`src/rtl/pla_pkg.sv`:
```
// Shared PLA definitions: loader FSM states, default plane dimensions and a one-hot decode.
package pla_pkg;

   typedef enum logic [2:0] {
      IDLE   = 3'd0,
      WAIT   = 3'd1,
      SETUP  = 3'd2,
      STROBE = 3'd3,
      HOLD   = 3'd4
   } load_state_t;

   localparam int PLA_NUM_INPUTS  = 5;
   localparam int PLA_NUM_OUTPUTS = 4;
   localparam int PLA_ONEHOT_W    = 32;

   // Wide one-hot; callers size-cast the result down to their strobe width.
   function automatic logic [PLA_ONEHOT_W-1:0] onehot(input logic [31:0] k);
      return PLA_ONEHOT_W'(1) << k;
   endfunction

endpackage

```
`src/rtl/pla_or_plane_loader.sv`:
```
// Programs OR-plane cells one at a time: sel is set up a cycle before and held a cycle
// after each single-cycle wen pulse, so each cell captures a settled select word.
module pla_or_plane_loader
   import pla_pkg::*;
#(
   parameter int NUM_INPUTS  = PLA_NUM_INPUTS,
   parameter int NUM_OUTPUTS = PLA_NUM_OUTPUTS,
   parameter int IDX_W       = (NUM_OUTPUTS > 1) ? $clog2(NUM_OUTPUTS) : 1
) (
   input  logic                   clk,
   input  logic                   rst,
   input  logic                   start,
   input  logic                   abort,
   input  logic                   cfg_valid,
   input  logic [NUM_INPUTS-1:0]  cfg_data,
   output logic                   cfg_ready,
   output logic [NUM_INPUTS-1:0]  sel,
   output logic [NUM_OUTPUTS-1:0] wen,
   output logic                   busy,
   output logic                   done,
   output logic [IDX_W-1:0]       idx
);

   localparam logic [IDX_W-1:0] LAST_IDX = IDX_W'(NUM_OUTPUTS - 1);

   load_state_t            state, state_nxt;
   logic [NUM_INPUTS-1:0]  sel_nxt;
   logic [NUM_OUTPUTS-1:0] wen_nxt;
   logic [IDX_W-1:0]       idx_nxt;
   logic                   done_nxt;

   always_ff @(posedge clk) begin
      if (rst) begin
         state <= IDLE;
         sel   <= '0;
         wen   <= '0;
         idx   <= '0;
         done  <= 1'b0;
      end else begin
         state <= state_nxt;
         sel   <= sel_nxt;
         wen   <= wen_nxt;
         idx   <= idx_nxt;
         done  <= done_nxt;
      end
   end

   // wen defaults low every cycle, so a strobe can never last more than one cycle.
   always_comb begin
      state_nxt = state;
      sel_nxt   = sel;
      wen_nxt   = '0;
      idx_nxt   = idx;
      done_nxt  = done;
      if (state != IDLE && abort) begin
         state_nxt = IDLE;
         idx_nxt   = '0;
      end else begin
         case (state)
            IDLE: begin
               if (start && !abort) begin
                  state_nxt = WAIT;
                  idx_nxt   = '0;
                  done_nxt  = 1'b0;
               end
            end
            WAIT: begin
               if (cfg_valid) begin
                  sel_nxt   = cfg_data;
                  state_nxt = SETUP;
               end
            end
            SETUP: begin
               state_nxt = STROBE;
               wen_nxt   = NUM_OUTPUTS'(onehot(32'(idx)));
            end
            STROBE: state_nxt = HOLD;
            HOLD: begin
               if (idx == LAST_IDX) begin
                  state_nxt = IDLE;
                  done_nxt  = 1'b1;
               end else begin
                  idx_nxt   = idx + IDX_W'(1);
                  state_nxt = WAIT;
               end
            end
            default: begin
               state_nxt = IDLE;
               idx_nxt   = '0;
            end
         endcase
      end
   end

   assign busy      = (state != IDLE);
   assign cfg_ready = (state == WAIT);

endmodule

```
`config.mk`:
```
export PLATFORM = ihp-sg13g2
export DESIGN_NAME = pla_or_plane_loader
export DESIGN_NICKNAME = d
export VERILOG_FILES = /design/src/rtl/pla_pkg.sv /design/src/rtl/pla_or_plane_loader.sv
export SDC_FILE = /design/constraint.sdc
export NUM_CORES = 1
export LEC_CHECK = 0
export ABC_CLOCK_PERIOD_IN_PS = 2100
export BUFFER_PORTS_ARGS = -buffer_cell sg13g2_buf_2
export CORE_AREA = 18 18 81 84
export CTS_BUF_LIST = sg13g2_buf_8
export DETAILED_ROUTE_END_ITERATION = 7
export DIE_AREA = 0 0 99 102
export HOLD_SLACK_MARGIN = 0.1
export SYNTH_ARGS = -nofsm -noshare
export SYNTH_HDL_FRONTEND = slang
export SYNTH_SLANG_ARGS = --single-unit
```
`constraint.sdc`:
```
create_clock -name clk -period 2.1 [get_ports clk]
set_input_delay 0.21 -clock clk [delete_from_list [all_inputs] [get_ports clk]]
set_output_delay 0.21 -clock clk [all_outputs]
set_load 0.05 [all_outputs]
```
Word level (Yosys, flattened, before mapping)
Cells that the tools add are included.

Logic and storage cells: 42. Output and inout port bits: 14. Flip-flop bits (word level): 15. Input port bits: 10.

Bitwise operators: 3. Multiplexer cells: 10. Shift-type cells: 1. Add/subtract/negate cells: 1. Eq/ne operators: 9. Reduce and logical (&&, ||, !) cells: 13.

Operator list (count): 3-bit case mux with 5 select lines (1); 2-bit inequality test (second input constant) (4); 3-bit by 2-bit == test with 1-bit output (second input constant) (2); 3-bit two-way mux (2); 2-bit case mux with 3 select lines (1); 3-bit AND reduction (2); 3-bit OR reduction (2); 2-bit two-way mux (2); 4-bit AND reduction (1); 1-bit by 2-bit left shift with 4-bit output (first input constant) (1); 3-bit by 1-bit == test with 1-bit output (second input constant) (1); 3-bit == test (second input constant) (1); 3-bit logical NOT (1); 1-bit two-way mux (3); 1-bit inverter (3); 3-bit nonzero test (1); 2-bit by 1-bit adder with 2-bit output (second input constant) (1); 2-bit == test (second input constant) (1); 1-bit logical AND (2); 1-bit case mux with 2 select lines (1); 2-bit AND reduction (1); 2-bit nonzero test (1); 2-bit OR reduction (1); 1-bit logical NOT (1).

Longest topological paths before layout
Gate-level depths: netlist (run 1).

Depth in word-level cells: 4. Mapped depth: 5. Mapped depth without buffers: 4.

Least setup slack after synthesis (run 1)
Ideal clock, no wire load.

Path kind: flip-flop to flip-flop. Start: register state[2]. End: register state[0]. Library setup time: 0.125 ns. Required time: 1.975 ns. Path slack: 1.046 ns. Path buffers: 1. Clock period less this slack: 1.054 ns. Arrival time: 0.930 ns. Cell stages (with the launch flop): 6. Cells stage by stage: dfrbpq_1 buf_8 nand2b_2 nor2_1 a22oi_1 nor2b_1.

Cells in the longest elaborated chain, start to end: 3. Elaborated cells on any way between the ends: 12. Those cells by class: eq/ne: 6; mux: 1; reduce/logical: 5.

RTL lines: start, declared (RTL line pla_or_plane_loader.sv:26) `load_state_t state, state_nxt;`; start signal, assigned (RTL line pla_or_plane_loader.sv:40) `state <= state_nxt;`; 3-bit by 1-bit == test with 1-bit output (*); via cfg_ready (RTL line pla_or_plane_loader.sv:16) `output logic cfg_ready,`; 2-bit inequality test (no line); 2-bit AND reduction (no line).

Mark *: on every way through the listed nets, which the timed path passes. The rest lies on a longest branch. A chain may end at the register's enable or synchronous reset.

Worst setup path in the final report (run 1)
Start: register state[2]. End: output busy.

Cells in the longest elaborated chain, start to end: 1.

RTL lines: 3-bit nonzero test (RTL line pla_or_plane_loader.sv:95) `assign busy = (state != IDLE);`; end, declared (RTL line pla_or_plane_loader.sv:19) `output logic busy,`.

No other way between the ends.

==> impl_metrics.ini, run 1 <==
[worst_setup_path]
arrival_ns = 0.81
crit_type = flip-flop to output pin
path_max_fanout = 8
cp.required_ns = 1.89
endpoint_kind = output pin
start_kind = flip-flop

[logic_synthesis]
yosys-top-cells-area = dfrbpq_1, a21oi_1, nand2b_1
synth_area_per_cell_um2 = 17.1
synth_warnings = 1
yosysMostFrequentCell = dfrbpq_1
synth_comb_area_leader = simple AND/OR/NAND/NOR gates
synth_cell_types = 21
synth_top_area_frac = 0.559
synth_compound_area_frac = 0.113
synth-seq-cells = 15
ys_top_cells_by_count = dfrbpq_1, a21oi_1, nand2b_1, nand2_1, nor2b_1
synth_area_um2 = 1310
synthCells = 77
synth_xor_area_frac = 0
synth_top_area_cell = dfrbpq_1
synth_simple_gate_area_share = 0.275
synthFlopType = dfrbpq_1
muxShareOfSynthArea = 0
ys_seq_area_frac = 0.559

[power_and_ir_drop]
p_switching_mw = 0.111
ir_drop_v = 0.00248
power.leakage_nw = 146
power_frac_seq = 0.567
intPower_mw = 0.588
power-per-cell-area_nw_per_um2 = 402
p_comb_frac = 0.068
clkPwrFrac = 0.365
swShare = 0.158

[sta]
max_slew_margin = 0.938
maxSlewViolCount = 0
tightest_slew_ns = 0.157
period_share = 0.488
setup_viol = 0
whs_ns = 0.244
drv_fanout = 0
max_freq_ghz = 0.976
skew_ns = 0.00110
fin_setup_tns_ns = 0
rsz0062_at_grt = false
min_period_ns = 1.02
hold_viol = 0

[clocking]
clk_pin_slew_ns = 0.02
ctsResizeCount = 0
hold_buffers = 0
cts_buffers = 5
cts.htree.levels = 2
clock-root-buffer = buf_8
cts_setup_buffers = 0
clock_path_buffers = 2
clkLatencyLatePin_ns = 0.14
cts_tree = done
cts_sinks = 15

[floorplanning]
die_h_um = 102
nWellTaps = 0
io_pins = 24
die_area_um2 = 10100
dieWidth_um = 99
row_count = 17
start_util = 0.328
core_um2 = 4010

[detailed_routing]
vias = 614
ant_nets = 0
post_drt_wl_per_cell_um = 18.6
dr.pass1.iters = 3
routed_via_density = 5.07
drt-initial-drc-count = 51
drc = 0
drt-total-wl_um = 2250

[finish]
final_util = 0.433
n_antenna_cell = 0
multi_input_area_um2 = 510
ff_latch_area_um2 = 735
syn_to_final_growth_pct = 32.2
nNetsFinal = 132
n_fill_cell = 272
drive_gt1_frac = 0.264

[placement]
gp_congestion = 0.471
dpl.hpwl_um = 1830
portBuffers = 23

[global_routing]
grtUsageTotal = 0.0350
grt.overflow.total = 0
grt_pass1_vias = 643
antenna_found_initial = 0
grt_pass1_wl_um = 3640
grt_max_degree = 9

[run]
drv_cap = 0

[status]
status = completed

[hold_path]
hold_class = input port to flip-flop
==> flip-flops by register name, indices dropped and copies added, names as in the netlist <==
signal,flops
idx,2
wen,4
state,3
done,1
sel,5
==> cells in the final DEF, fill, tap and decap left out, drive strengths merged, types with 4 or more instances in the layout <==
cell,Yosys,layout
nand2,6,6
inv,4,5
nor3,4,4
tiehi,1,15
nor2,4,4
buf,3,32
o21ai,4,4
dfrbpq,15,15
nand2b,9,9
nor2b,5,5
a21oi,10,10
==> cell type report <==
type,count,area share
Clock inverter,1,0.00313
Tie cell,15,0.0627
Sequential cell,15,0.423
Timing Repair Buffer,27,0.137
Multi-Input combinational cell,54,0.294
Inverter,4,0.0125
Clock buffer,5,0.0679
==> stage by stage <==
stage | total power, mW | instance area [um2] | instances | setup slack (ns)
finish | 0.699 | 1740 | 121 | 1.08
global route | 0.727 | 1740 | 121 | 1.03
CTS | 0.706 | 1740 | 121 | 1.07
detailed placement | 0.446 | 1610 | 115 | 1.14
global placement | 0.446 | 1610 | 115 | 1.17
floorplan | 0.431 | 1420 | 91 | 1.05
==> routing by layer <==
layer   wire length, um  part of all wire  GRT usage
Metal2             1220              0.54     0.0842
Metal5                0                 0          0
Metal4                0                 0          0
Metal3             1030              0.46     0.0583
==> cells by family (layout without fill, tap and decap cells) <==
logic type      Yosys count  in the layout
simple gates             38             38
compound gates           16             16
flops                    15             15
buf+inv                   7             37
other cells               1             15
==> path summary, 6_finish.rpt <==
| path | startpoint | to | slack, ns | cells past startpoint |
|---|---|---|---|---|
| min reg2reg | done | done | 0.30 | 2 |
| min | cfg_data[2] | sel[2] | 0.24 | 3 |
| max reg2reg | state[2] | state[0] | 1.15 | 4 |
| max | state[2] | busy | 1.08 | 3 |
==> power groups by stage <==
| stage | sequential, mW | clock (mW) | combinational (mW) |
|---|---|---|---|
| finish | 0.396 | 0.255 | 0.0472 |
| global route | 0.397 | 0.279 | 0.0521 |
| CTS | 0.396 | 0.263 | 0.0472 |
| detailed placement | 0.399 | 0 | 0.0471 |
| global placement | 0.399 | 0 | 0.0467 |
| floorplan | 0.402 | 0 | 0.0294 |
==> critical path, stage by stage (launching register included) <==
cell and delay [ns]:
dfrbpq_1 0.19, buf_1 0.14, or3_2 0.21, buf_2 0.14
Note: power is estimated with default switching activity, not from simulation.
==> run 2: changes to the inputs <==
- ABC_CLOCK_PERIOD_IN_PS: 2100 -> 1000
- clock period: 2.1 -> 1 ns (I/O delays scaled with it)
==> run 2 against run 1 <==
Net effect:
- via count decreased by 0.81%
- final cell count unchanged
- wire length increased by 6.3%
- register-to-register slack worse by 1.0 ns
- die area is the same
- clock-buffer cell count stayed put
- combinational power grew 110%
- sequential power up 110%
- critical path type is now flip-flop to flip-flop
- critical endpoint is now sel[0]
- largest cell class unchanged
==> impl_metrics.ini, run 2 (synthesis results as in run 1) <==
[sta]
tightest_slew_ns = 0.174
hold_viol = 0
fin_setup_tns_ns = 0
maxSlewViolCount = 0
max_slew_margin = 0.931
setup_viol = 0
period_share = 0.897
drv_fanout = 0
skew_ns = 0.00232
min_period_ns = 0.897
rsz0062_at_grt = false
max_freq_ghz = 1.11

[detailed_routing]
drt-total-wl_um = 2390
post_drt_wl_per_cell_um = 19.8
routed_via_density = 5.03
drt-initial-drc-count = 21
drc = 0
ant_nets = 0
dr.pass1.iters = 4
vias = 609

[finish]
syn_to_final_growth_pct = 32.7
multi_input_area_um2 = 513
drive_gt1_frac = 0.289
final_util = 0.435
regMostFlops = sel
n_antenna_cell = 0
final_cell_area_um2 = 1740
top_regs = sel: 5 flops, wen: 4 flops, state: 3 flops
final_common_cell = buf_2
ff_latch_area_um2 = 735
mostFrequentLayoutCells = buf_2, dfrbpq_1, tiehi, a21oi_1, nand2b_1
n_fill_cell = 257
largest_reg_flops = 5
nNetsFinal = 132

[clocking]
clk_pin_slew_ns = 0.02
cts_sinks = 15
cts.htree.levels = 2
cts_buffers = 5
cts_tree = done
clkLatencyLatePin_ns = 0.14
cts_setup_buffers = 0
clock-root-buffer = buf_8
clock_path_buffers = 2

[floorplanning]
die_h_um = 102
start_util = 0.328
io_pins = 24
dieWidth_um = 99
nWellTaps = 0
core_um2 = 4010
die_area_um2 = 10100
row_count = 17

[worst_setup_path]
crit_family = simple AND/OR/NAND/NOR gates
arrival_ns = 0.91
worstPathCellList = nand2b_2 > nor4_2 > buf_2 > nand2b_1 > a21oi_1
path_buf_inv = 1
path_max_fanout = 8
endpoint_kind = flip-flop
reg2reg_to = sel[0]
cp_slowest_cell = dfrbpq_1
crit_type = flip-flop to flip-flop
cp.required_ns = 1.02
rrSetupSlack_ns = 0.10
start_kind = flip-flop
max_stage_delay_ns = 0.24
r2r-start = state[0]
r2r_cells = 5

[run]
drv_cap = 0

[hold_path]
min-delay-start = cfg_data[4]
hold-path-endpoint = sel[4]
hold_class = input port to flip-flop
hold-path-cell-count = 3

[global_routing]
grt.overflow.total = 0
grt_max_degree = 9
antenna_found_initial = 0
grt_pass1_vias = 643
grtUsageTotal = 0.0366
grt_pass1_wl_um = 3780

[power_and_ir_drop]
power.leakage_nw = 148
ir_drop_v = 0.00743
power-per-cell-area_nw_per_um2 = 846

[placement]
portBuffers = 23
gp_congestion = 0.486
placed_area_um2 = 1620
dpl.hpwl_um = 1950

[status]
status = completed
run 2: cell count changes in the layout (fill, tap and decap cells not counted):
cell    previous run  this run
buf_1              4         2
buf_2             23        25
nor2_1             4         3
nor2_2             0         1
run 2: what timing repair did:
item | CTS | global route
gates resized for setup | 0 | 2
hold buffers | 0 | 0
endpoints found under the setup margin | 0 | 8
run 2: cell type report:
class,instances,share of cell area
Sequential cell,15,0.421
Multi-Input combinational cell,54,0.294
Timing Repair Buffer,27,0.138
Clock buffer,5,0.0676
Tie cell,15,0.0624
Inverter,4,0.0125
Clock inverter,1,0.00312
run 2: how the worst max path moves through the flow:
stage	startpoint	endpoint	slack, ns	cells after the start
final	state[0]	sel[0]	0.10	5
after global routing	state[0]	sel[4]	0.02	5
after CTS	state[0]	sel[1]	0.07	5
after detailed placement	state[0]	sel[1]	0.08	5
after global placement	state[1]	wen[0]	0.11	4
after floorplan	state[2]	sel[0]	0.09	5
run 2: metrics by stage:
| step | cells | power, mW | setup WS [ns] | hold WS [ns] |
|---|---|---|---|---|
| 2_1_floorplan | 91 | 0.906 | 0.0870 | 0.160 |
| 6_report | 121 | 1.47 | 0.103 | 0.134 |
| 5_1_grt | 121 | 1.53 | 0.0190 | 0.136 |
| 4_1_cts | 121 | 1.49 | 0.0689 | 0.131 |
| 3_3_place_gp | 115 | 0.938 | 0.109 | 0.272 |
| 3_5_place_dp | 115 | 0.939 | 0.0769 | 0.278 |
run 2: worst register-to-register path: stages, from the launching register on:
cell and delay (ns):
dfrbpq_1 0.24, nand2b_2 0.10, nor4_2 0.14, buf_2 0.15, nand2b_1 0.09, a21oi_1 0.06
run 2: routing by layer:
layer	vias to the layer above	global-route usage	wire [um]
Metal3	6	0.0498	944
Metal2	258	0.102	1410
Metal5	-	0	0
Metal4	0	0	38
Metal1	345	-	-
run 2: report_power, final:
group	switching [mW]	internal (mW)	total [mW]
logic	0.0610	0.0397	0.101
registers	0.00670	0.826	0.833
clock network	0.171	0.370	0.541
==> run 3: changes to the inputs <==
- ABC_CLOCK_PERIOD_IN_PS: 1000 -> 800
- clock period: 1 -> 0.8 ns (I/O delays scaled with it)
==> run 3 against run 2 <==
Net effect:
- first-iteration DRC count increased to 3.8 times the previous value
- setup slack got worse by 0.15 ns
- critical path depth decreased by 1
- sequential share of layout area decreased by 6.2 points
- register-to-register slack got worse by 0.15 ns
- combinational power increased by 110%
- the run now ends with setup timing unresolved
- wire length increased by 16%
- worst hold slack got worse by 0.019 ns
- flip-flop and latch count unchanged
==> impl_metrics.ini, run 3 (synthesis results as in run 1) <==
[status]
status = finished with violations
violations = setup timing

[power_and_ir_drop]
p_switching_mw = 0.322
p_comb_frac = 0.108
power-per-cell-area_nw_per_um2 = 936
swShare = 0.166
power_mw = 1.94
ir_drop_v = 0.00506
power.leakage_nw = 133
power_frac_seq = 0.539
clkPwrFrac = 0.353
intPower_mw = 1.61

[worst_setup_path]
crit_type = flip-flop to output pin
arrival_ns = 0.76
path_max_fanout = 3
cp.required_ns = 0.72
endpoint_kind = output pin
start_kind = flip-flop

[detailed_routing]
drc = 0
ant_nets = 0
metal3_length_um = 992
drt-initial-drc-count = 80
post_drt_wl_per_cell_um = 19.8
drt-total-wl_um = 2770
dr.pass1.iters = 4
metal2_length_um = 1720
metal4WireLength_um = 57
routed_via_density = 4.82
vias = 675

[sta]
max_slew_margin = 0.949
period_share = 1.06
drv_fanout = 0
worst_slack_ns = -0.0444
rsz0062_at_grt = true
maxSlewViolCount = 0
skew_ns = 0.00232
tightest_slew_ns = 0.128
max_freq_ghz = 1.18
min_period_ns = 0.844
setup_viol = 15
hold_viol = 0

[finish]
regMostFlops = sel
final_cells = 140
n_antenna_cell = 0
syn_to_final_growth_pct = 57.5
mostFrequentLayoutCells = buf_2, tiehi, buf_1, dfrbpq_1, buf_8
nNetsFinal = 149
final_common_cell = buf_2
ff_latch_area_um2 = 744
multi_input_area_um2 = 582
final_util = 0.516
top_regs = sel: 5 flops, wen: 4 flops, state: 3 flops
drive_gt1_frac = 0.421
largest_reg_flops = 5
n_fill_cell = 244

[placement]
dpl.hpwl_um = 2050
portBuffers = 23
gp_congestion = 0.473
place_ws_ns = -0.0446
dp.cells = 126

[clocking]
clk_pin_slew_ns = 0.02
hold_buffers = 0
cts_sinks = 15
cts_tree = done
clkLatencyLatePin_ns = 0.14
clock_path_buffers = 2
cts_buffers = 5
clock-root-buffer = buf_8
cts.htree.levels = 2

[floorplanning]
row_count = 17
die_h_um = 102
dieWidth_um = 99
nWellTaps = 0
core_um2 = 4010
start_util = 0.328
die_area_um2 = 10100
io_pins = 24

[global_routing]
grt_pass1_wl_um = 4160
grt_pass1_vias = 650
grt.overflow.total = 0
grt_max_degree = 9
antenna_found_initial = 0
grtUsageTotal = 0.0390

[run]
drv_cap = 0

[hold_path]
hold_class = input port to flip-flop
[run 3: changes by cell type in the layout (fill, tap and decap cells not counted), sizes merged]
cell	change
buf	+17
inv	+2
[run 3: critical path, cell delays in order, from the launching register on]
cell,delay [ns]
dfrbpq_2,0.19
buf_2,0.08
or3_2,0.20
buf_8,0.09
buf_16,0.07
[run 3: layout make-up]
type / count / area share
clock buffers: 5 / 0.0570
clock inverters: 3 / 0.00789
inverters: 4 / 0.0105
multi-input cells: 54 / 0.282
flip-flops and latches: 15 / 0.360
tie cells: 15 / 0.0526
repair buffers: 44 / 0.231
[run 3: repair_timing]
item / in CTS / in global routing
gates cloned: 0 / 0
setup endpoints to repair: 15 / 16
gates resized for setup: 12 / 19
pin swaps: 1 / 6
setup buffers: 1 / 8
[run 3: routing by layer]
layer	up-vias	GRT usage	share of wire
Metal1	380	-	-
Metal2	279	0.111	0.62
Metal3	16	0.0509	0.36
Metal4	0	0	0.021
Metal5	-	0	0
[run 3: power by group through the flow]
stage | Clock [mW] | Combinational, mW | Sequential [mW]
2_1_floorplan | 0 | 0.0781 | 1.05
3_3_place_gp | 0 | 0.138 | 1.05
3_5_place_dp | 0 | 0.139 | 1.05
4_1_cts | 0.696 | 0.159 | 1.04
5_1_grt | 0.728 | 0.226 | 1.04
6_report | 0.684 | 0.209 | 1.04
[run 3: worst paths after layout]
path,from,end,cells after the start,slack [ns]
worst max-delay path,state[2],busy,4,-0.04
worst min-delay path,cfg_data[3],sel[3],3,0.12
worst max register to register,state[1],sel[2],5,-0.04
worst min register to register,idx[1],wen[0],1,0.29
[run 3: stage by stage]
step	area, um2	setup TNS, ns	hold WS [ns]
floorplan	1420	-0.937	0.140
global placement	1710	-0.0677	0.249
detailed placement	1710	-0.374	0.256
CTS	1910	-0.214	0.114
global route	2070	-1.48	0.122
finish	2070	-0.444	0.115
